This run uses the IHP SG13G2 PDK with a modified .lib file. The gates' delay, capacitance and power values were changed, so the results differ from those of the original IHP SG13G2. The other PDK files (.lef, .gds, wire RC) are unchanged.

[config.mk]
export PLATFORM = ihp-sg13g2
export DESIGN_NAME = key_event_decoder
export DESIGN_NICKNAME = d
export VERILOG_FILES = /design/src/rtl/key_event_decoder.sv
export SDC_FILE = /design/constraint.sdc
export NUM_CORES = 1
export LEC_CHECK = 0
export BUFFER_PORTS_ARGS = -buffer_cell sg13g2_buf_2
export CORE_MARGIN = 22
export CORE_UTILIZATION = 40
export DETAILED_ROUTE_END_ITERATION = 6
export LIB_FILES = /design/modified/sg13g2_stdcell_typ_1p20V_25C.lib
export SYNTH_ARGS = -nofsm -noshare
export SYNTH_HDL_FRONTEND = slang
export SYNTH_SLANG_ARGS = --single-unit
[constraint.sdc]
create_clock -name clk -period 1.2 [get_ports clk]
set_input_delay 0.3 -clock clk [delete_from_list [all_inputs] [get_ports clk]]
set_output_delay 0.3 -clock clk [all_outputs]
set_load 0.005 [all_outputs]
[src/rtl/key_event_decoder.sv]
// PS/2 scan-byte parser with event FIFO, modifier tracking and a small voice/volume engine.
// Ports: clk/clrn; data/ready/nextdata_n byte handshake; ev_* FIFO head and pop;
//   ev_overflow/ovf_clr sticky drop flag; shift/ctrl/alt/capslock modifiers;
//   audio_ena gating voice_active/voice_note/volume.
module key_event_decoder #(
  parameter int FIFO_DEPTH = 8,
  parameter int NUM_VOICES = 4,
  parameter int VOL_MAX    = 80,
  parameter int VOL_INIT   = 77
) (
  input  logic                      clk,
  input  logic                      clrn,
  input  logic [7:0]                data,
  input  logic                      ready,
  output logic                      nextdata_n,
  output logic                      ev_valid,
  output logic [7:0]                ev_code,
  output logic                      ev_ext,
  output logic                      ev_break,
  output logic                      ev_repeat,
  input  logic                      ev_ready,
  output logic                      ev_overflow,
  input  logic                      ovf_clr,
  output logic                      shift,
  output logic                      ctrl,
  output logic                      alt,
  output logic                      capslock,
  input  logic                      audio_ena,
  output logic [NUM_VOICES-1:0]     voice_active,
  output logic [3*NUM_VOICES-1:0]   voice_note,
  output logic [6:0]                volume
);

  localparam int AW = $clog2(FIFO_DEPTH);
  localparam int CW = AW + 1;
  localparam logic [CW-1:0] DEPTH_C = CW'(FIFO_DEPTH);
  localparam logic [6:0] VMAX  = 7'(VOL_MAX);
  localparam logic [6:0] VINIT = 7'(VOL_INIT);
  localparam logic [2:0] VLAST = 3'(NUM_VOICES - 1);

  typedef enum logic [1:0] {
    IDLE, GOT_E0, GOT_F0, GOT_E0F0
  } state_t;

  typedef struct packed {
    logic [7:0] code;
    logic       ext;
    logic       brk;
    logic       rep;
  } ev_t;

  state_t r_state, w_state_n;
  logic r_ack, w_take, w_evt;
  logic w_is_e0, w_is_f0, w_is_drop;
  logic r_pend, r_pext, r_pbrk;
  logic [7:0] r_pcode;
  logic [255:0] r_held_p, r_held_e;
  logic w_rep;
  ev_t w_ev, w_head;
  ev_t r_mem [FIFO_DEPTH];
  logic [AW-1:0] r_wp, r_rp;
  logic [CW-1:0] r_cnt;
  logic w_pop, w_full, w_wr, w_drop;
  logic r_ovf, r_caps;
  logic [NUM_VOICES-1:0] r_vact, w_vact_n;
  logic [NUM_VOICES-1:0][2:0] r_vnote, w_vnote_n;
  logic [2:0] r_steal, w_steal_n, w_sel, w_nidx;
  logic [6:0] r_vol, w_vol_n;
  logic w_nhit, w_found, w_free;

  // byte handshake: one consume, then one ack cycle
  assign w_take     = ready & ~r_ack;
  assign nextdata_n = ~r_ack;

  assign w_is_e0   = (data == 8'hE0);
  assign w_is_f0   = (data == 8'hF0);
  assign w_is_drop = (data == 8'h00) | (data == 8'hE1) | (data == 8'hFF);

  always_comb begin
    w_state_n = r_state;
    w_evt     = 1'b0;
    if (w_take) begin
      unique case (1'b1)
        w_is_e0: begin
          if (r_state == IDLE) w_state_n = GOT_E0;
        end
        w_is_f0: begin
          if (r_state == IDLE) w_state_n = GOT_F0;
          else if (r_state == GOT_E0) w_state_n = GOT_E0F0;
        end
        w_is_drop: w_state_n = IDLE;
        default: begin
          w_evt     = 1'b1;
          w_state_n = IDLE;
        end
      endcase
    end
  end

  always_ff @(posedge clk or negedge clrn) begin
    if (!clrn) begin
      r_ack   <= 1'b0;
      r_state <= IDLE;
      r_pend  <= 1'b0;
      r_pcode <= '0;
      r_pext  <= 1'b0;
      r_pbrk  <= 1'b0;
    end else begin
      r_ack   <= w_take;
      r_state <= w_state_n;
      r_pend  <= w_evt;
      if (w_evt) begin
        r_pcode <= data;
        r_pext  <= (r_state == GOT_E0) | (r_state == GOT_E0F0);
        r_pbrk  <= (r_state == GOT_F0) | (r_state == GOT_E0F0);
      end
    end
  end

  assign w_rep = ~r_pbrk & (r_pext ? r_held_e[r_pcode] : r_held_p[r_pcode]);
  assign w_ev  = {r_pcode, r_pext, r_pbrk, w_rep};

  always_ff @(posedge clk or negedge clrn) begin
    if (!clrn) begin
      r_held_p <= '0;
      r_held_e <= '0;
      r_caps   <= 1'b0;
    end else if (r_pend) begin
      if (r_pext) r_held_e[r_pcode] <= ~r_pbrk;
      else        r_held_p[r_pcode] <= ~r_pbrk;
      if (!r_pext && !r_pbrk && !w_rep && r_pcode == 8'h58)
        r_caps <= ~r_caps;
    end
  end

  assign shift    = r_held_p[8'h12] | r_held_p[8'h59];
  assign ctrl     = r_held_p[8'h14] | r_held_e[8'h14];
  assign alt      = r_held_p[8'h11] | r_held_e[8'h11];
  assign capslock = r_caps;

  // FIFO: a pop frees the slot for a same-cycle push when full
  assign w_pop  = (r_cnt != '0) & ev_ready;
  assign w_full = (r_cnt == DEPTH_C);
  assign w_wr   = r_pend & (~w_full | w_pop);
  assign w_drop = r_pend & w_full & ~w_pop;

  always_ff @(posedge clk) begin
    if (w_wr) r_mem[r_wp] <= w_ev;
  end

  always_ff @(posedge clk or negedge clrn) begin
    if (!clrn) begin
      r_wp  <= '0;
      r_rp  <= '0;
      r_cnt <= '0;
      r_ovf <= 1'b0;
    end else begin
      if (w_wr)  r_wp <= r_wp + 1'b1;
      if (w_pop) r_rp <= r_rp + 1'b1;
      if (w_wr && !w_pop)      r_cnt <= r_cnt + 1'b1;
      else if (!w_wr && w_pop) r_cnt <= r_cnt - 1'b1;
      if (w_drop)       r_ovf <= 1'b1;
      else if (ovf_clr) r_ovf <= 1'b0;
    end
  end

  assign w_head      = r_mem[r_rp];
  assign ev_valid    = (r_cnt != '0);
  assign ev_code     = w_head.code;
  assign ev_ext      = w_head.ext;
  assign ev_break    = w_head.brk;
  assign ev_repeat   = w_head.rep;
  assign ev_overflow = r_ovf;

  always_comb begin
    w_nhit = 1'b1;
    w_nidx = 3'd0;
    unique case (r_pcode)
      8'h1C: w_nidx = 3'd0;
      8'h1B: w_nidx = 3'd1;
      8'h23: w_nidx = 3'd2;
      8'h2B: w_nidx = 3'd3;
      8'h34: w_nidx = 3'd4;
      8'h33: w_nidx = 3'd5;
      8'h3B: w_nidx = 3'd6;
      8'h42: w_nidx = 3'd7;
      default: w_nhit = 1'b0;
    endcase
  end

  always_comb begin
    w_vact_n  = r_vact;
    w_vnote_n = r_vnote;
    w_steal_n = r_steal;
    w_vol_n   = r_vol;
    w_found   = 1'b0;
    w_free    = 1'b0;
    w_sel     = 3'd0;
    if (!audio_ena) begin
      w_vact_n = '0;
    end else if (r_pend && !r_pext) begin
      if (w_nhit && r_pbrk) begin
        for (int i = 0; i < NUM_VOICES; i++)
          if (r_vact[i] && r_vnote[i] == w_nidx) w_vact_n[i] = 1'b0;
      end else if (w_nhit && !w_rep) begin
        for (int i = 0; i < NUM_VOICES; i++)
          if (r_vact[i] && r_vnote[i] == w_nidx) w_found = 1'b1;
        // descending scan so the lowest free voice wins
        for (int i = NUM_VOICES - 1; i >= 0; i--)
          if (!r_vact[i]) begin
            w_free = 1'b1;
            w_sel  = 3'(i);
          end
        if (!w_found) begin
          if (!w_free) begin
            w_sel     = r_steal;
            w_steal_n = (r_steal == VLAST) ? 3'd0 : r_steal + 3'd1;
          end
          for (int i = 0; i < NUM_VOICES; i++)
            if (3'(i) == w_sel) begin
              w_vact_n[i]  = 1'b1;
              w_vnote_n[i] = w_nidx;
            end
        end
      end
      if (!r_pbrk && r_pcode == 8'h16 && r_vol < VMAX)
        w_vol_n = r_vol + 7'd1;
      if (!r_pbrk && r_pcode == 8'h1E && r_vol != 7'd0)
        w_vol_n = r_vol - 7'd1;
    end
  end

  always_ff @(posedge clk or negedge clrn) begin
    if (!clrn) begin
      r_vact  <= '0;
      r_vnote <= '0;
      r_steal <= 3'd0;
      r_vol   <= VINIT;
    end else begin
      r_vact  <= w_vact_n;
      r_vnote <= w_vnote_n;
      r_steal <= w_steal_n;
      r_vol   <= w_vol_n;
    end
  end

  assign voice_active = r_vact;
  assign voice_note   = r_vnote;
  assign volume       = r_vol;

endmodule

[ihp-sg13g2_excerpts/config.mk]
# Some lines of ihp-sg13g2/config.mk
# The design's config.mk overrides what is set with ?=.
export DONT_USE_CELLS += \
sg13g2_lgcp_1 \
sg13g2_sighold \
sg13g2_slgcp_1 \
sg13g2_dfrbp_2
export IO_PLACER_V ?= Metal2
export IO_PLACER_H ?= Metal3
export CORE_MARGIN ?= 17.5
export PLACE_DENSITY ?= 0.65
export MIN_ROUTING_LAYER    ?= Metal2
export MAX_ROUTING_LAYER    ?= Metal5
[ihp-sg13g2_excerpts/tech.lef]
# Some lines of ihp-sg13g2/lef/sg13g2_tech.lef
LAYER Metal1
  TYPE ROUTING ;
  DIRECTION HORIZONTAL ;
  PITCH 0.42 ;
  WIDTH 0.16 ;
END Metal1
LAYER Metal2
  TYPE ROUTING ;
  DIRECTION VERTICAL ;
  PITCH 0.48 ;
  WIDTH 0.20 ;
END Metal2
LAYER Metal3
  TYPE ROUTING ;
  DIRECTION HORIZONTAL ;
  PITCH 0.42 ;
  WIDTH 0.20 ;
END Metal3
LAYER Metal4
  TYPE ROUTING ;
  DIRECTION VERTICAL ;
  PITCH 0.48 ;
  WIDTH 0.20 ;
END Metal4
LAYER Metal5
  TYPE ROUTING ;
  DIRECTION HORIZONTAL ;
  PITCH 0.42 ;
  WIDTH 0.20 ;
END Metal5
# Some lines of ihp-sg13g2/lef/sg13g2_stdcell.lef
SITE CoreSite
  CLASS CORE ;
  SIZE 0.48 BY 3.78 ;
END CoreSite
[ihp-sg13g2_excerpts/setRC.tcl]
# Some lines of ihp-sg13g2/setRC.tcl
# Resistance in kohm and capacitance in pF, per um of wire. Final timing uses extracted values instead.
set_layer_rc -layer Metal2 -resistance 2.53519E-03 -capacitance 1.69121E-04
set_layer_rc -layer Metal3 -resistance 1.54329E-03 -capacitance 1.82832E-04
set_layer_rc -layer Metal4 -resistance 6.31424E-04 -capacitance 1.66454E-04
set_layer_rc -layer Metal5 -resistance 6.84051E-04 -capacitance 8.57431E-05
set_wire_rc -signal -resistance 2.07259E-03 -capacitance 1.73072E-04
set_wire_rc -clock -resistance 2.48603E-03 -capacitance 1.44812E-04
[ihp-sg13g2_excerpts/modified/cells.lib]
/* Modified .lib (not the original IHP SG13G2 values) */
/* Excerpt of the modified library that the flow read. Cells: for some kinds of gate, the type with
   the most instances after synthesis (run 1). Some cells of the worst setup path after synthesis
   (run 1) are included. Some of that path's arcs have their delay table, with only the index points
   near the path's slews and loads. Of an arc's conditions, only those that set its delay on the
   path are kept. The other tables are samples, cut to their first index points. Other cells,
   attributes and tables are omitted. */
/* /design/modified/sg13g2_stdcell_typ_1p20V_25C.lib (modified) */
library (sg13g2_stdcell_typ_1p20V_25C) {
  delay_model : table_lookup;
  capacitive_load_unit (1,pf);
  leakage_power_unit : "1pW";
  time_unit : "1ns";
  voltage_unit : "1V";
  nom_voltage : 1.2;
  power_lut_template (POWER_7x7ds1) {
    variable_1 : input_transition_time;
    variable_2 : total_output_net_capacitance;
  }
  lu_table_template (TIMING_DELAY_7x7ds1) {
    variable_1 : input_net_transition;
    variable_2 : total_output_net_capacitance;
  }
  power_lut_template (passive_POWER_7x1ds1) {
    variable_1 : input_transition_time;
  }
  cell (sg13g2_a221oi_1) {
    area : 14.5152;
    pin (Y) {
      direction : "output";
      function : "!((A1*A2)+(B1*B2)+C1)";
      timing () {
        related_pin : "C1";
        timing_sense : negative_unate;
        timing_type : combinational;
        when : "(!A1 * !A2 * B1 * !B2)";
        cell_rise (TIMING_DELAY_7x7ds1) {
          index_1 ("0.0186, 0.0966, 0.174");
          index_2 ("0.001, 0.0234, 0.039");
          values ( \
            "0.0365012, 0.136731, 0.205018", \
            "0.05354, 0.156108, 0.224694", \
            "0.0655752, 0.175348, 0.243865" \
          );
        }
      }
    }
    pin (A1) {
      direction : "input";
      capacitance : 0.00367852;
    }
    pin (A2) {
      direction : "input";
      capacitance : 0.00372306;
    }
    pin (B1) {
      direction : "input";
      capacitance : 0.00362642;
    }
    pin (B2) {
      direction : "input";
      capacitance : 0.00374553;
    }
    pin (C1) {
      direction : "input";
      capacitance : 0.00354132;
    }
  }
  cell (sg13g2_a22oi_1) {
    area : 10.8486;
    cell_leakage_power : 169.415;
    pin (Y) {
      direction : "output";
      function : "!((A1*A2)+(B1*B2))";
    }
    pin (A1) {
      direction : "input";
      capacitance : 0.00384848;
    }
    pin (A2) {
      direction : "input";
      capacitance : 0.00383866;
    }
    pin (B1) {
      direction : "input";
      capacitance : 0.00376696;
    }
    pin (B2) {
      direction : "input";
      capacitance : 0.00373908;
    }
  }
  cell (sg13g2_and2_1) {
    area : 9.072;
    cell_leakage_power : 371.547;
    pin (X) {
      direction : "output";
      function : "(A*B)";
    }
    pin (A) {
      direction : "input";
      capacitance : 0.0029748;
    }
    pin (B) {
      direction : "input";
      capacitance : 0.00296726;
    }
  }
  cell (sg13g2_and4_1) {
    area : 14.5152;
    pin (X) {
      direction : "output";
      function : "(A*B*C*D)";
      timing () {
        related_pin : "D";
        timing_sense : positive_unate;
        timing_type : combinational;
        cell_fall (TIMING_DELAY_7x7ds1) {
          index_1 ("0.0186, 0.0966");
          index_2 ("0.001, 0.0234");
          values ( \
            "0.0430424, 0.0771039", \
            "0.065794, 0.100136" \
          );
        }
      }
    }
    pin (A) {
      direction : "input";
      capacitance : 0.00277263;
    }
    pin (B) {
      direction : "input";
      capacitance : 0.00292007;
    }
    pin (C) {
      direction : "input";
      capacitance : 0.00291469;
    }
    pin (D) {
      direction : "input";
      capacitance : 0.00292401;
    }
  }
  cell (sg13g2_buf_1) {
    area : 7.2576;
    cell_leakage_power : 215.118;
    pin (X) {
      direction : "output";
      function : "A";
    }
    pin (A) {
      direction : "input";
      capacitance : 0.00210495;
    }
  }
  cell (sg13g2_buf_16) {
    area : 45.36;
    pin (X) {
      direction : "output";
      function : "A";
      timing () {
        related_pin : "A";
        timing_sense : positive_unate;
        timing_type : combinational;
        cell_rise (TIMING_DELAY_7x7ds1) {
          index_1 ("0.0186, 0.0966");
          index_2 ("0.001, 0.3744, 0.624");
          values ( \
            "0.0296639, 0.0688693, 0.0922216", \
            "0.0496133, 0.0894513, 0.112754" \
          );
        }
      }
    }
    pin (A) {
      direction : "input";
      capacitance : 0.0158564;
    }
  }
  cell (sg13g2_dfrbpq_1) {
    area : 48.9888;
    cell_leakage_power : 1046.56;
    pin (Q) {
      direction : "output";
      function : "IQ";
      timing () {
        related_pin : "CLK";
        timing_sense : non_unate;
        timing_type : rising_edge;
        cell_rise (TIMING_DELAY_7x7ds1) {
          index_1 ("0.0186, 0.0966, 0.174");
          index_2 ("0.001, 0.0234, 0.039");
          values ( \
            "0.103166, 0.146227, 0.174816", \
            "0.127963, 0.171403, 0.200068", \
            "0.144904, 0.188265, 0.216923" \
          );
        }
      }
    }
    pin (CLK) {
      direction : "input";
      capacitance : 0.00351749;
      internal_power () {
        rise_power (passive_POWER_7x1ds1) {
          index_1 ("0.0186, 0.0966");
          values ( \
            "0.0110468, 0.0106605" \
          );
        }
      }
    }
    pin (D) {
      direction : "input";
      capacitance : 0.00180292;
    }
    pin (RESET_B) {
      direction : "input";
      capacitance : 0.00646006;
    }
    ff (IQ,IQN) {
      clear : "RESET_B'";
      clocked_on : "CLK";
      next_state : "D";
    }
  }
  cell (sg13g2_inv_1) {
    area : 5.4432;
    cell_leakage_power : 133.567;
    pin (Y) {
      direction : "output";
      function : "!(A)";
      timing () {
        related_pin : "A";
        timing_sense : negative_unate;
        timing_type : combinational;
        cell_rise (TIMING_DELAY_7x7ds1) {
          index_1 ("0.0186, 0.0966");
          index_2 ("0.001, 0.0234");
          values ( \
            "0.0180969, 0.0747093", \
            "0.0350534, 0.112094" \
          );
        }
      }
    }
    pin (A) {
      direction : "input";
      capacitance : 0.00378503;
    }
  }
  cell (sg13g2_mux2_1) {
    area : 18.144;
    cell_leakage_power : 399.069;
    pin (X) {
      direction : "output";
      function : "(!S*A0)+(S*A1)";
      internal_power () {
        related_pin : "S";
        rise_power (POWER_7x7ds1) {
          index_1 ("0.0186, 0.0966");
          index_2 ("0.001, 0.0234");
          values ( \
            "0.0138875, 0.0144698", \
            "0.0137477, 0.0143005" \
          );
        }
      }
    }
    pin (A0) {
      direction : "input";
      capacitance : 0.00344788;
    }
    pin (A1) {
      direction : "input";
      capacitance : 0.00357692;
    }
    pin (S) {
      direction : "input";
      capacitance : 0.00626238;
    }
  }
  cell (sg13g2_mux4_1) {
    area : 38.1024;
    pin (X) {
      direction : "output";
      function : "(A0*(!S0*!S1))+(A1*(S0*!S1))+(A2*(!S0*S1))+(A3*(S0*S1))";
      timing () {
        related_pin : "A1";
        timing_sense : positive_unate;
        timing_type : combinational;
        cell_fall (TIMING_DELAY_7x7ds1) {
          index_1 ("0.0186, 0.0966, 0.174");
          index_2 ("0.001, 0.0234");
          values ( \
            "0.129427, 0.193058", \
            "0.153869, 0.217553", \
            "0.173354, 0.237506" \
          );
        }
      }
    }
    pin (A0) {
      direction : "input";
      capacitance : 0.00345018;
    }
    pin (A1) {
      direction : "input";
      capacitance : 0.00342208;
    }
    pin (A2) {
      direction : "input";
      capacitance : 0.0034485;
    }
    pin (A3) {
      direction : "input";
      capacitance : 0.00352508;
    }
    pin (S0) {
      direction : "input";
      capacitance : 0.0102285;
    }
    pin (S1) {
      direction : "input";
      capacitance : 0.00622238;
    }
  }
  cell (sg13g2_nand2_1) {
    area : 7.2576;
    cell_leakage_power : 185.24;
    pin (Y) {
      direction : "output";
      function : "!(A*B)";
      internal_power () {
        related_pin : "B";
        rise_power (POWER_7x7ds1) {
          index_1 ("0.0186, 0.0966");
          index_2 ("0.001, 0.0234");
          values ( \
            "0.00304986, 0.00328054", \
            "0.00281134, 0.0030677" \
          );
        }
      }
    }
    pin (A) {
      direction : "input";
      capacitance : 0.00265506;
    }
    pin (B) {
      direction : "input";
      capacitance : 0.00273987;
    }
  }
  cell (sg13g2_nand4_1) {
    area : 10.8864;
    pin (Y) {
      direction : "output";
      function : "!(A*B*C*D)";
      timing () {
        related_pin : "D";
        timing_sense : negative_unate;
        timing_type : combinational;
        cell_fall (TIMING_DELAY_7x7ds1) {
          index_1 ("0.0186, 0.0966");
          index_2 ("0.001, 0.0234, 0.039");
          values ( \
            "0.066365, 0.208712, 0.306751", \
            "0.0870352, 0.231988, 0.330316" \
          );
        }
      }
    }
    pin (A) {
      direction : "input";
      capacitance : 0.00264135;
    }
    pin (B) {
      direction : "input";
      capacitance : 0.00276951;
    }
    pin (C) {
      direction : "input";
      capacitance : 0.00278674;
    }
    pin (D) {
      direction : "input";
      capacitance : 0.00275939;
    }
  }
  cell (sg13g2_nor2_1) {
    area : 7.2576;
    cell_leakage_power : 103.654;
    pin (Y) {
      direction : "output";
      function : "!(A+B)";
      timing () {
        related_pin : "A";
        timing_sense : negative_unate;
        timing_type : combinational;
        cell_rise (TIMING_DELAY_7x7ds1) {
          index_1 ("0.0186, 0.0966, 0.174");
          index_2 ("0.001, 0.0234");
          values ( \
            "0.0213934, 0.0881877", \
            "0.0334614, 0.10406", \
            "0.0400187, 0.11791" \
          );
        }
      }
    }
    pin (A) {
      direction : "input";
      capacitance : 0.00319271;
    }
    pin (B) {
      direction : "input";
      capacitance : 0.00306501;
    }
  }
  cell (sg13g2_o21ai_1) {
    area : 9.072;
    cell_leakage_power : 220.354;
    pin (Y) {
      direction : "output";
      function : "!((A1+A2)*B1)";
      timing () {
        related_pin : "A1";
        timing_sense : negative_unate;
        timing_type : combinational;
        cell_rise (TIMING_DELAY_7x7ds1) {
          index_1 ("0.0186, 0.0966");
          index_2 ("0.001, 0.0234");
          values ( \
            "0.0521364, 0.174429", \
            "0.0743717, 0.199705" \
          );
        }
      }
    }
    pin (A1) {
      direction : "input";
      capacitance : 0.00431558;
    }
    pin (A2) {
      direction : "input";
      capacitance : 0.00427597;
    }
    pin (B1) {
      direction : "input";
      capacitance : 0.00410833;
    }
  }
  cell (sg13g2_or2_1) {
    area : 9.072;
    cell_leakage_power : 191.875;
    pin (X) {
      direction : "output";
      function : "(A+B)";
    }
    pin (A) {
      direction : "input";
      capacitance : 0.00237;
    }
    pin (B) {
      direction : "input";
      capacitance : 0.00220524;
    }
  }
  cell (sg13g2_or4_1) {
    area : 14.5152;
    pin (X) {
      direction : "output";
      function : "(A+B+C+D)";
      timing () {
        related_pin : "A";
        timing_sense : positive_unate;
        timing_type : combinational;
        cell_fall (TIMING_DELAY_7x7ds1) {
          index_1 ("0.0186, 0.0966");
          index_2 ("0.001, 0.0234");
          values ( \
            "0.13788, 0.202236", \
            "0.157257, 0.221597" \
          );
        }
      }
    }
    pin (A) {
      direction : "input";
      capacitance : 0.00248434;
    }
    pin (B) {
      direction : "input";
      capacitance : 0.00239726;
    }
    pin (C) {
      direction : "input";
      capacitance : 0.00236581;
    }
    pin (D) {
      direction : "input";
      capacitance : 0.002287;
    }
  }
  cell (sg13g2_tiehi) {
    area : 7.2576;
    cell_leakage_power : 82.4539;
    pin (L_HI) {
      direction : "output";
      function : "1";
    }
  }
  cell (sg13g2_xnor2_1) {
    area : 14.5152;
    cell_leakage_power : 434.33;
    pin (Y) {
      direction : "output";
      function : "!(A^B)";
      timing () {
        related_pin : "A";
        timing_sense : non_unate;
        timing_type : combinational;
        cell_rise (TIMING_DELAY_7x7ds1) {
          index_1 ("0.0186, 0.0966");
          index_2 ("0.001, 0.0234, 0.039");
          values ( \
            "0.0299179, 0.102528, 0.151991", \
            "0.0450658, 0.120221, 0.169883" \
          );
        }
      }
    }
    pin (A) {
      direction : "input";
      capacitance : 0.00624019;
    }
    pin (B) {
      direction : "input";
      capacitance : 0.00564802;
    }
  }
}
The following results are with the modified .lib, not the original.
# Use of the excerpt's cells after synthesis (run 1)
# synth_cells_by_type
cell_type,count,area_um2
dfrbpq_1,652,31940.7
mux2_1,630,11430.7
nand2_1,600,4354.6
buf_1,249,1807.1
mux4_1,145,5524.8
nor2_1,91,660.4
o21ai_1,71,644.1
xnor2_1,29,420.9
a22oi_1,22,238.7
inv_1,22,119.8
and2_1,17,154.2
a221oi_1,13,188.7
nand4_1,13,141.5
or2_1,12,108.9
and4_1,9,130.6
buf_16,5,226.8
or4_1,3,43.5
tiehi,1,7.3
other types (18),273,3017.3
all cells,2857,61160.8

# Cell delays on the worst setup path before layout (run 1)
# No wires, ideal clock.
# synth_path_start
kind,register -> register
launch_clk_at_ns,0.0000
# synth_arcs
cell_type,arc,edge_in_out,input_transition_ns,fanout,output_load_pF,arc_delay_ns,t_out_ns
dfrbpq_1,CLK -> Q,rise -> rise,0.0000,1,0.0161,0.1263,0.1263
buf_16,A -> X,rise -> rise,0.0496,8,0.0879,0.0468,0.1730
buf_16,A -> X,rise -> rise,0.0195,10,0.1164,0.0420,0.2150
mux4_1,S0 -> X,rise -> fall,0.0226,1,0.0034,0.1643,0.3794
mux4_1,A1 -> X,fall -> fall,0.0317,1,0.0035,0.1407,0.5201
mux2_1,A1 -> X,fall -> fall,0.0321,1,0.0029,0.0870,0.6071
and4_1,D -> X,fall -> fall,0.0281,1,0.0034,0.0495,0.6566
a221oi_1,C1 -> Y,fall -> rise,0.0147,1,0.0029,0.0440,0.7006
nand4_1,D -> Y,rise -> fall,0.0634,2,0.0055,0.1072,0.8079
and3_1,C -> X,fall -> fall,0.0797,1,0.0024,0.0587,0.8665
buf_2,A -> X,fall -> fall,0.0125,6,0.0187,0.0435,0.9100
or4_1,A -> X,fall -> fall,0.0219,1,0.0036,0.1463,1.0563
a221oi_1,B1 -> Y,fall -> rise,0.0326,1,0.0018,0.0644,1.1207
# synth_path_end
t_arrival_ns,1.1207
required_time_ns,1.1159
slack_ns,-0.0048

The following results are with the modified .lib, not the original.
==> impl_metrics.env, run 1 <==
export IMPL_antenna_found_initial=0
export IMPL_drv_slew=0
export IMPL_fin_skew_ns=0.0147
export IMPL_run_status="finished, violations left"
export IMPL_timing_critical_path_from="r_pcode[1]"
export IMPL_finalHoldViolCount=0
export IMPL_grt_max_degree=17
export IMPL_cap_violations=0
export IMPL_hpwl_um=97600
export IMPL_postSynthCellCount=2857
export IMPL_clk_pin_slew_ns=0.01
export IMPL_r2r_end="voice_note[0]"
export IMPL_leakage_uw=8.35
export IMPL_n_tap_cell=0
export IMPL_clock_sinks=652
export IMPL_drc=0
export IMPL_wl_per_cell_um=36.7
export IMPL_initial_utilization_pct=40.2
export IMPL_cts_tree="done"
export IMPL_rsz0062_at_grt="yes"
export IMPL_crit_path_end_kind="register"
export IMPL_die_w_um=435
export IMPL_finalSetupViolCount=28
export IMPL_worst_r2r_cell_count=16
export IMPL_portBuffers=54
export IMPL_crit_path_max_fanout=8
export IMPL_critical_path_class="register to register"
export IMPL_slew_headroom_pct=89.1
export IMPL_routed_wl_um=129000
export IMPL_top_level_ports=55
export IMPL_syn_to_final_growth_pct=16.7
export IMPL_cts_buffers=99
export IMPL_ys_ff_latch=652
export IMPL_synth_cell_types=36
export IMPL_tightestPinTransition_ns=0.273
export IMPL_drv_fanout=1
export IMPL_synth_area_sq_um=61200
export IMPL_yosys_warnings=1
export IMPL_critical_path_required_ns=1.28
export IMPL_grtUsageTotal_pct=8.68
export IMPL_antenna_cells=0
export IMPL_die_h_um=435
export IMPL_synth_seq_area_share_pct=52.2
export IMPL_critPathArrivalTime_ns=1.59
export IMPL_routabilityCongestion=0.524
export IMPL_final_common_cell="dfrbpq_1"
export IMPL_min_path_type="register to register"
export IMPL_gr_total_overflow=0
export IMPL_final_cell_mix="dfrbpq_1, mux2_1, nand2_1"
export IMPL_die_area_sq_um=189000
export IMPL_nets=3511
export IMPL_avgSynthCellArea_sq_um=21.4
export IMPL_insertion_delay_ns=0.17
export IMPL_max_freq_ghz=0.664
export IMPL_cts_buffer_depth=3
export IMPL_power_density_nw_per_um2=931
export IMPL_h_tree_depth=4
export IMPL_ctsRootBufferMaster="buf_16"
export IMPL_endpoint="voice_note[0]"
export IMPL_hold_buffers=0
export IMPL_via_count=23300
export IMPL_r2r_start="r_pcode[1]"
export IMPL_violations="max-fanout violations, negative setup slack"
export IMPL_initialDrtViolationCount=1035
export IMPL_post_route_cells_drive_above_1_share_pct=12.6
export IMPL_finalCritPeriodShare_pct=125
export IMPL_first_pass_iters=5
export IMPL_vias_per_cell=6.63
export IMPL_fin_util_pct=46.9
export IMPL_num_rows=103
export IMPL_core_area_sq_um=152000
export IMPL_setup_slack_ns=-0.306
export IMPL_min_period_ns=1.51
export IMPL_crit_path_start_kind="register"
export IMPL_drtAntennaViolNets=0
export IMPL_tns_ns=-6.77
export IMPL_grt_pass1_wl_um=190000
export IMPL_ir_drop_v=0.0238
export IMPL_grt_pass1_vias=24700
export IMPL_reg2reg_slack_ns=-0.31
-- logic make-up after synthesis --
| kind of cell | synth area share [%] |
|---|---|
| simple gates | 11.7 |
| flops | 52.2 |
| buf+inv | 5.49 |
| other cells | 0.0119 |
| mux | 27.7 |
| xor+xnor | 0.736 |
| compound gates | 2.14 |
-- worst max-delay path, cell delays in order (launching register included) --
cell,delay (ns)
dfrbpq_2,0.12
buf_8,0.05
buf_4,0.09
mux4_1,0.19
mux4_1,0.15
nor2_1,0.03
nor4_1,0.03
buf_2,0.04
a221oi_1,0.09
buf_2,0.05
nand4_1,0.19
buf_2,0.08
nand3_1,0.05
buf_8,0.05
nand4_1,0.06
buf_2,0.06
mux2_1,0.11
-- timing repair --
| item | CTS | global route |
|---|---|---|
| pin swaps | 21 | 14 |
| setup endpoints to repair | 41 | 33 |
| setup buffers | 11 | 3 |
| gates resized for setup | 23 | 24 |
-- synth_stat cells --
library cell	n	share of area (%)
and2_1	17	0.25
xor2_1	2	0.047
buf_2	48	0.71
mux4_1	145	9.0
inv_1	22	0.20
a22oi_1	22	0.39
nor2_2	1	0.018
dfrbpq_1	652	52
mux2_1	630	19
nand3_1	35	0.52
buf_8	22	0.85
or4_1	3	0.071
nand4_1	13	0.23
nor3_1	40	0.59
tiehi	1	0.012
a221oi_1	13	0.31
buf_1	249	3.0
xnor2_1	29	0.69
and4_1	9	0.21
a21oi_1	18	0.27
nand2_1	600	7.1
or2_1	12	0.18
or3_1	1	0.021
buf_4	17	0.40
nand2b_1	29	0.43
nand2_2	1	0.018
nor4_2	2	0.071
nor2b_1	28	0.42
buf_16	5	0.37
nor3_2	1	0.027
a21o_1	6	0.12
o21ai_1	71	1.1
and3_1	6	0.12
nor4_1	13	0.23
nor2_1	91	1.1
nand3b_1	3	0.062
-- flip-flops by register name, summed over array words and instances, names as in the netlist --
name	count
capslock	1
ev_overflow	1
r_ack	1
r_cnt	4
r_held_e	256
r_held_p	256
r_mem	88
r_pbrk	1
r_pcode	8
r_pend	1
r_pext	1
r_rp	3
r_state	2
r_steal	3
r_wp	3
voice_active	4
voice_note	12
volume	7
-- how the worst min path moves through the flow --
stage                        endpoint  cells past startpoint       start  slack [ns]
final                      r_state[0]                      2  r_state[0]        0.18
after global routing      ev_overflow                      3     ovf_clr        0.18
after CTS                 ev_overflow                      3     ovf_clr        0.17
after detailed placement   r_state[0]                      2  r_state[0]        0.18
after global placement     r_state[0]                      2  r_state[0]        0.17
after floorplan            r_state[0]                      2  r_state[0]        0.16
-- power breakdown --
group,total [uW],switching [uW],internal (uW)
Clock,19300,7210,12100
Combinational,12400,4840,7610
Sequential,34700,1260,33400
Total,66500,13300,53100
-- through the flow --
| stage | power (uW) | cells | area [sq um] | hold WS [ns] | setup slack [ns] |
|---|---|---|---|---|---|
| after floorplan | 43600 | 2944 | 61800 | 0.164 | 0.0157 |
| after global placement | 46900 | 3387 | 65900 | 0.172 | -0.301 |
| after detailed placement | 47000 | 3387 | 65900 | 0.178 | -0.332 |
| after CTS | 66400 | 3510 | 71300 | 0.171 | -0.269 |
| after global routing | 68200 | 3510 | 71400 | 0.184 | -0.354 |
| final | 66500 | 3510 | 71400 | 0.180 | -0.306 |
-- per-layer routing --
| layer | routed length [um] | GRT usage, % |
|---|---|---|
| Metal5 | 72 | 0.00536 |
| Metal4 | 3550 | 0.192 |
| Metal3 | 59700 | 14.8 |
| Metal2 | 65300 | 20.2 |
-- final cells by class --
type	instances	area, sq um
Tie cell	88	639
Multi-Input combinational cell	1841	25900
Clock inverter	1	10.9
Timing Repair Buffer	793	7660
Sequential cell	652	31900
Inverter	22	120
Fill cell	8372	80700
Clock buffer	113	5130
Note: power is estimated with default switching activity, not from simulation.
==> inputs of run 2 (changes only) <==
--- a/config.mk
+++ b/config.mk
@@ -10,6 +10,8 @@
 export CORE_UTILIZATION = 40
 export DETAILED_ROUTE_END_ITERATION = 6
 export LIB_FILES = /design/modified/sg13g2_stdcell_typ_1p20V_25C.lib
+export PLACE_DENSITY = 0.59
+export SETUP_SLACK_MARGIN = 0.05
 export SYNTH_ARGS = -nofsm -noshare
 export SYNTH_HDL_FRONTEND = slang
 export SYNTH_SLANG_ARGS = --single-unit
The following results are with the modified .lib, not the original.
==> impl_metrics.env, run 2 (same netlist as run 1, synthesis figures left out) <==
export IMPL_run_status="finished, violations left"
export IMPL_violations="max-fanout violations, negative setup slack"
export IMPL_slew_headroom_pct=87.6
export IMPL_antenna_cells=0
export IMPL_final_cells=3482
export IMPL_drc=0
export IMPL_cts_buffers=99
export IMPL_num_rows=103
export IMPL_rsz0062_at_grt="yes"
export IMPL_fin_util_pct=46.8
export IMPL_finalCritPeriodShare_pct=132
export IMPL_grtUsagemetal2_pct=22.7
export IMPL_dp_cells=3354
export IMPL_drv_fanout=1
export IMPL_final_cell_mix="dfrbpq_1, mux2_1, nand2_1"
export IMPL_finalSetupViolCount=28
export IMPL_grtUsageTotal_pct=9.14
export IMPL_h_tree_depth=4
export IMPL_crit_path_max_fanout=7
export IMPL_portBuffers=54
export IMPL_die_h_um=435
export IMPL_drtAntennaViolNets=0
export IMPL_grt_pass1_wl_um=200000
export IMPL_first_pass_iters=4
export IMPL_fin_skew_ns=0.0141
export IMPL_vias_per_cell=6.82
export IMPL_hpwl_um=104000
export IMPL_setup_slack_ns=-0.382
export IMPL_tightestPinTransition_ns=0.311
export IMPL_insertion_delay_ns=0.17
export IMPL_critical_path_class="register to register"
export IMPL_nFillCells=8427
export IMPL_crit_path_end_kind="register"
export IMPL_leakage_uw=8.34
export IMPL_ctsRootBufferMaster="buf_16"
export IMPL_critPathArrivalTime_ns=1.68
export IMPL_min_period_ns=1.58
export IMPL_critical_path_required_ns=1.30
export IMPL_min_path_type="register to register"
export IMPL_grt_pass1_vias=24800
export IMPL_antenna_found_initial=0
export IMPL_syn_to_final_growth_pct=16.4
export IMPL_via_count=23800
export IMPL_clock_sinks=652
export IMPL_routed_wl_um=135000
export IMPL_clk_pin_slew_ns=0.01
export IMPL_top_level_ports=55
export IMPL_use_metal3_pct=14.5
export IMPL_post_route_cells_drive_above_1_share_pct=12.1
export IMPL_initial_utilization_pct=40.2
export IMPL_grt_max_degree=17
export IMPL_cts_tree="done"
export IMPL_ir_drop_v=0.0426
export IMPL_initialDrtViolationCount=1345
export IMPL_tns_ns=-9.51
export IMPL_wl_per_cell_um=38.9
export IMPL_die_w_um=435
export IMPL_cts_buffer_depth=3
export IMPL_power_density_nw_per_um2=938
export IMPL_largestRegisters="r_held_e: 256 flops, r_held_p: 256 flops, r_mem: 88 flops"
export IMPL_final_common_cell="dfrbpq_1"
export IMPL_finalHoldViolCount=0
export IMPL_use_metal4_pct=0.143
export IMPL_max_freq_ghz=0.632
export IMPL_cap_violations=0
export IMPL_nets=3483
export IMPL_core_area_sq_um=152000
export IMPL_hold_buffers=0
export IMPL_crit_path_start_kind="register"
export IMPL_routabilityCongestion=0.501
export IMPL_top_usage_layer="Metal2"
export IMPL_gr_total_overflow=0
export IMPL_drv_slew=0
export IMPL_die_area_sq_um=189000
export IMPL_n_tap_cell=0
[run 2: cell count changes in the layout (fill, tap and decap cells not counted), sizes merged]
cell,change
buf,-28
[run 2: what timing repair did]
action                     CTS  global route
setup endpoints to repair   81            78
gates cloned                 0             0
gates resized for setup     34            18
pin swaps                   10            15
setup buffers                9             5
[run 2: final timing paths]
| check | start | endpoint | slack (ns) | cells after the start |
|---|---|---|---|---|
| max in group asynchronous | clrn | r_held_p[122] | 0.52 | 4 |
| setup / recovery | r_pcode[0] | voice_note[6] | -0.38 | 17 |
| min in group asynchronous | clrn | r_held_e[197] | 0.31 | 1 |
| hold reg to reg | capslock | capslock | 0.18 | 1 |
| hold / removal | capslock | capslock | 0.18 | 1 |
| setup reg to reg | r_pcode[0] | voice_note[6] | -0.38 | 17 |
[run 2: critical path, stage by stage (launching register included)]
cell and delay, ns:
dfrbpq_2 0.13, buf_16 0.04, buf_16 0.04, buf_8 0.03, mux4_1 0.17, mux2_1 0.10, buf_4 0.04, a22oi_1 0.07
nand2b_2 0.09, and4_2 0.12, nand4_1 0.27, buf_4 0.08, nand3_1 0.04, buf_8 0.04, nand3_1 0.05, buf_4 0.05
buf_1 0.04, mux2_1 0.10
[run 2: where the power goes]
part / switching [uW] / total, uW / internal, uW
clock: 7330 / 19400 / 12100
sequential: 1270 / 34700 / 33400
combinational: 4960 / 12600 / 7620
[run 2: cell type report]
class                           count  area, sq um  share of cell area (%)
Inverter                           22          120                   0.168
Clock inverter                      1         10.9                  0.0153
Clock buffer                      113         5130                    7.20
Sequential cell                   652        31900                    44.9
Timing Repair Buffer              765         7380                    10.4
Multi-Input combinational cell   1841        25900                    36.5
Tie cell                           88          639                   0.897
[run 2: routing by layer]
layer   part of all wire [%]  routed length [um]
Metal5                 0.090                 122
Metal4                   2.9                3900
Metal3                    44               59200
Metal2                    53               72200
[run 2: stage by stage]
step / total power (uW) / worst slack (ns) / hold slack [ns] / instance area (sq um)
after CTS: 66700 / -0.352 / 0.152 / 71000
after detailed placement: 47100 / -0.416 / 0.179 / 65600
after global routing: 68400 / -0.421 / 0.153 / 71200
after floorplan: 43600 / 0.0443 / 0.164 / 61800
final: 66700 / -0.382 / 0.182 / 71200
after global placement: 46800 / -0.397 / 0.173 / 65600
==> inputs of run 3 (changes only) <==
--- a/config.mk
+++ b/config.mk
@@ -11,6 +11,7 @@
 export DETAILED_ROUTE_END_ITERATION = 6
 export LIB_FILES = /design/modified/sg13g2_stdcell_typ_1p20V_25C.lib
 export PLACE_DENSITY = 0.59
+export RECOVER_POWER = 100
 export SETUP_SLACK_MARGIN = 0.05
 export SYNTH_ARGS = -nofsm -noshare
 export SYNTH_HDL_FRONTEND = slang
The following results are with the modified .lib, not the original.
==> impl_metrics.env, run 3 (same netlist as run 1, synthesis figures left out) <==
export IMPL_crit_chain="buf_16 -> buf_16 -> buf_8 -> mux4_1 -> mux2_1 -> buf_4 -> a22oi_1 -> nand2b_2 -> and4_2 -> nand4_1 -> buf_4 -> nand3_1 -> buf_8 -> nand3_1 -> buf_4 -> buf_1 -> mux2_1"
export IMPL_post_dp_cell_area_sq_um=65600
export IMPL_insertion_delay_ns=0.17
export IMPL_gr_total_overflow=0
export IMPL_rsz0062_at_grt="yes"
export IMPL_portBuffers=54
export IMPL_final_cell_area_sq_um=70700
export IMPL_drtAntennaViolNets=0
export IMPL_drv_fanout=1
export IMPL_drc=0
export IMPL_initial_utilization_pct=40.2
export IMPL_first_pass_iters=4
export IMPL_final_cell_mix="dfrbpq_1, mux2_1, nand2_1"
export IMPL_h_tree_depth=4
export IMPL_antenna_found_initial=0
export IMPL_critical_path_required_ns=1.30
export IMPL_routed_wl_um=135000
export IMPL_antenna_cells=0
export IMPL_die_w_um=435
export IMPL_nets=3483
export IMPL_critical_path_class="register to register"
export IMPL_die_h_um=435
export IMPL_finalSetupViolCount=43
export IMPL_grt_max_degree=17
export IMPL_crit_path_start_kind="register"
export IMPL_dp_cells=3354
export IMPL_slowest_delay_ns=0.27
export IMPL_post_route_cells_drive_above_1_share_pct=9.05
export IMPL_n_tap_cell=0
export IMPL_hold_buffers=0
export IMPL_routabilityCongestion=0.501
export IMPL_max_freq_ghz=0.637
export IMPL_cts_tree="done"
export IMPL_finalCritPeriodShare_pct=131
export IMPL_grtUsageTotal_pct=9.14
export IMPL_fin_skew_ns=0.0140
export IMPL_drv_slew=0
export IMPL_cap_violations=0
export IMPL_p_total_uw=66600
export IMPL_final_cells=3482
export IMPL_ir_drop_v=0.0447
export IMPL_grt_pass1_wl_um=200000
export IMPL_via_count=23700
export IMPL_finalHoldViolCount=0
export IMPL_use_metal3_pct=14.5
export IMPL_top_level_ports=55
export IMPL_critPathArrivalTime_ns=1.66
export IMPL_syn_to_final_growth_pct=15.7
export IMPL_cts_buffer_depth=3
export IMPL_grtUsagemetal2_pct=22.7
export IMPL_setup_slack_ns=-0.369
export IMPL_use_metal4_pct=0.143
export IMPL_slew_headroom_pct=87.5
export IMPL_clock_sinks=652
export IMPL_violations="max-fanout violations, negative setup slack"
export IMPL_grt_pass1_vias=24800
export IMPL_leakage_uw=8.34
export IMPL_initialDrtViolationCount=1411
export IMPL_path_common_cell="buf_4"
export IMPL_num_rows=103
export IMPL_largestRegisters="r_held_e: 256 flops, r_held_p: 256 flops, r_mem: 88 flops"
export IMPL_min_period_ns=1.57
export IMPL_vias_per_cell=6.80
export IMPL_crit_path_max_fanout=7
export IMPL_ctsRootBufferMaster="buf_16"
export IMPL_run_status="finished, violations left"
export IMPL_wl_per_cell_um=38.9
export IMPL_min_path_type="register to register"
export IMPL_hpwl_um=104000
export IMPL_tightestPinTransition_ns=0.312
export IMPL_cts_buffers=99
export IMPL_final_common_cell="dfrbpq_1"
export IMPL_clk_pin_slew_ns=0.01
export IMPL_power_density_nw_per_um2=941
export IMPL_core_area_sq_um=152000
export IMPL_die_area_sq_um=189000
export IMPL_slowest_stage="nand4_1"
export IMPL_top_usage_layer="Metal2"
export IMPL_crit_path_end_kind="register"
==> run 3: worst max-delay path, delay by kind of cell (launching register included) <==
kind            cells  cell delay (ns)
mux                 3             0.37
buf+inv             8             0.36
flops               1             0.13
simple gates        5             0.57
compound gates      1             0.06
==> run 3: final timing paths <==
check                                end  slack [ns]  cells after the start  startpoint
setup / recovery           voice_note[6]       -0.37                     17  r_pcode[0]
hold reg to reg                 capslock        0.18                      1    capslock
setup reg to reg           voice_note[6]       -0.37                     17  r_pcode[0]
min in group asynchronous  r_held_e[197]        0.39                      1        clrn
max in group asynchronous  r_held_p[129]        0.31                      5        clrn
hold / removal                  capslock        0.18                      1    capslock
==> run 3: per-stage QoR <==
stage | worst slack (ns) | setup TNS (ns) | hold WS, ns | util (%)
finish | -0.369 | -9.46 | 0.182 | 46.5
CTS | -0.352 | -9.07 | 0.152 | 46.7
global placement | -0.397 | -10.03 | 0.173 | 43.1
floorplan | 0.0443 | 0 | 0.164 | -
detailed placement | -0.416 | -10.84 | 0.179 | 43.1
global route | -0.421 | -14.50 | 0.153 | 46.5
==> run 3: repair_timing <==
item / 4_1_cts / 5_1_grt
gates resized for setup: 34 / 18
endpoints found under the setup margin: 81 / 78
hold endpoints to repair: 0 / 0
pin swaps: 10 / 15
setup buffers: 9 / 5
==> run 3: area by class of cell <==
| class | count | area [sq um] |
|---|---|---|
| clock buffers | 113 | 5130 |
| repair buffers | 765 | 6980 |
| tie cells | 88 | 639 |
| multi-input cells | 1841 | 25900 |
| inverters | 22 | 120 |
| flip-flops and latches | 652 | 31900 |
| clock inverters | 1 | 10.9 |
| fillers | 8487 | 81400 |
==> run 3: metal layers <==
layer	wire length, um	up-vias	part of all wire, %
Metal5	100	-	0.074
Metal4	4250	8	3.1
Metal3	59200	516	44
Metal1	-	11700	-
Metal2	71800	11500	53
==> run 3: power breakdown <==
part	internal, uW	switching, uW
registers	33400	1270
logic	7530	4930
clock network	12100	7300
total	53100	13500
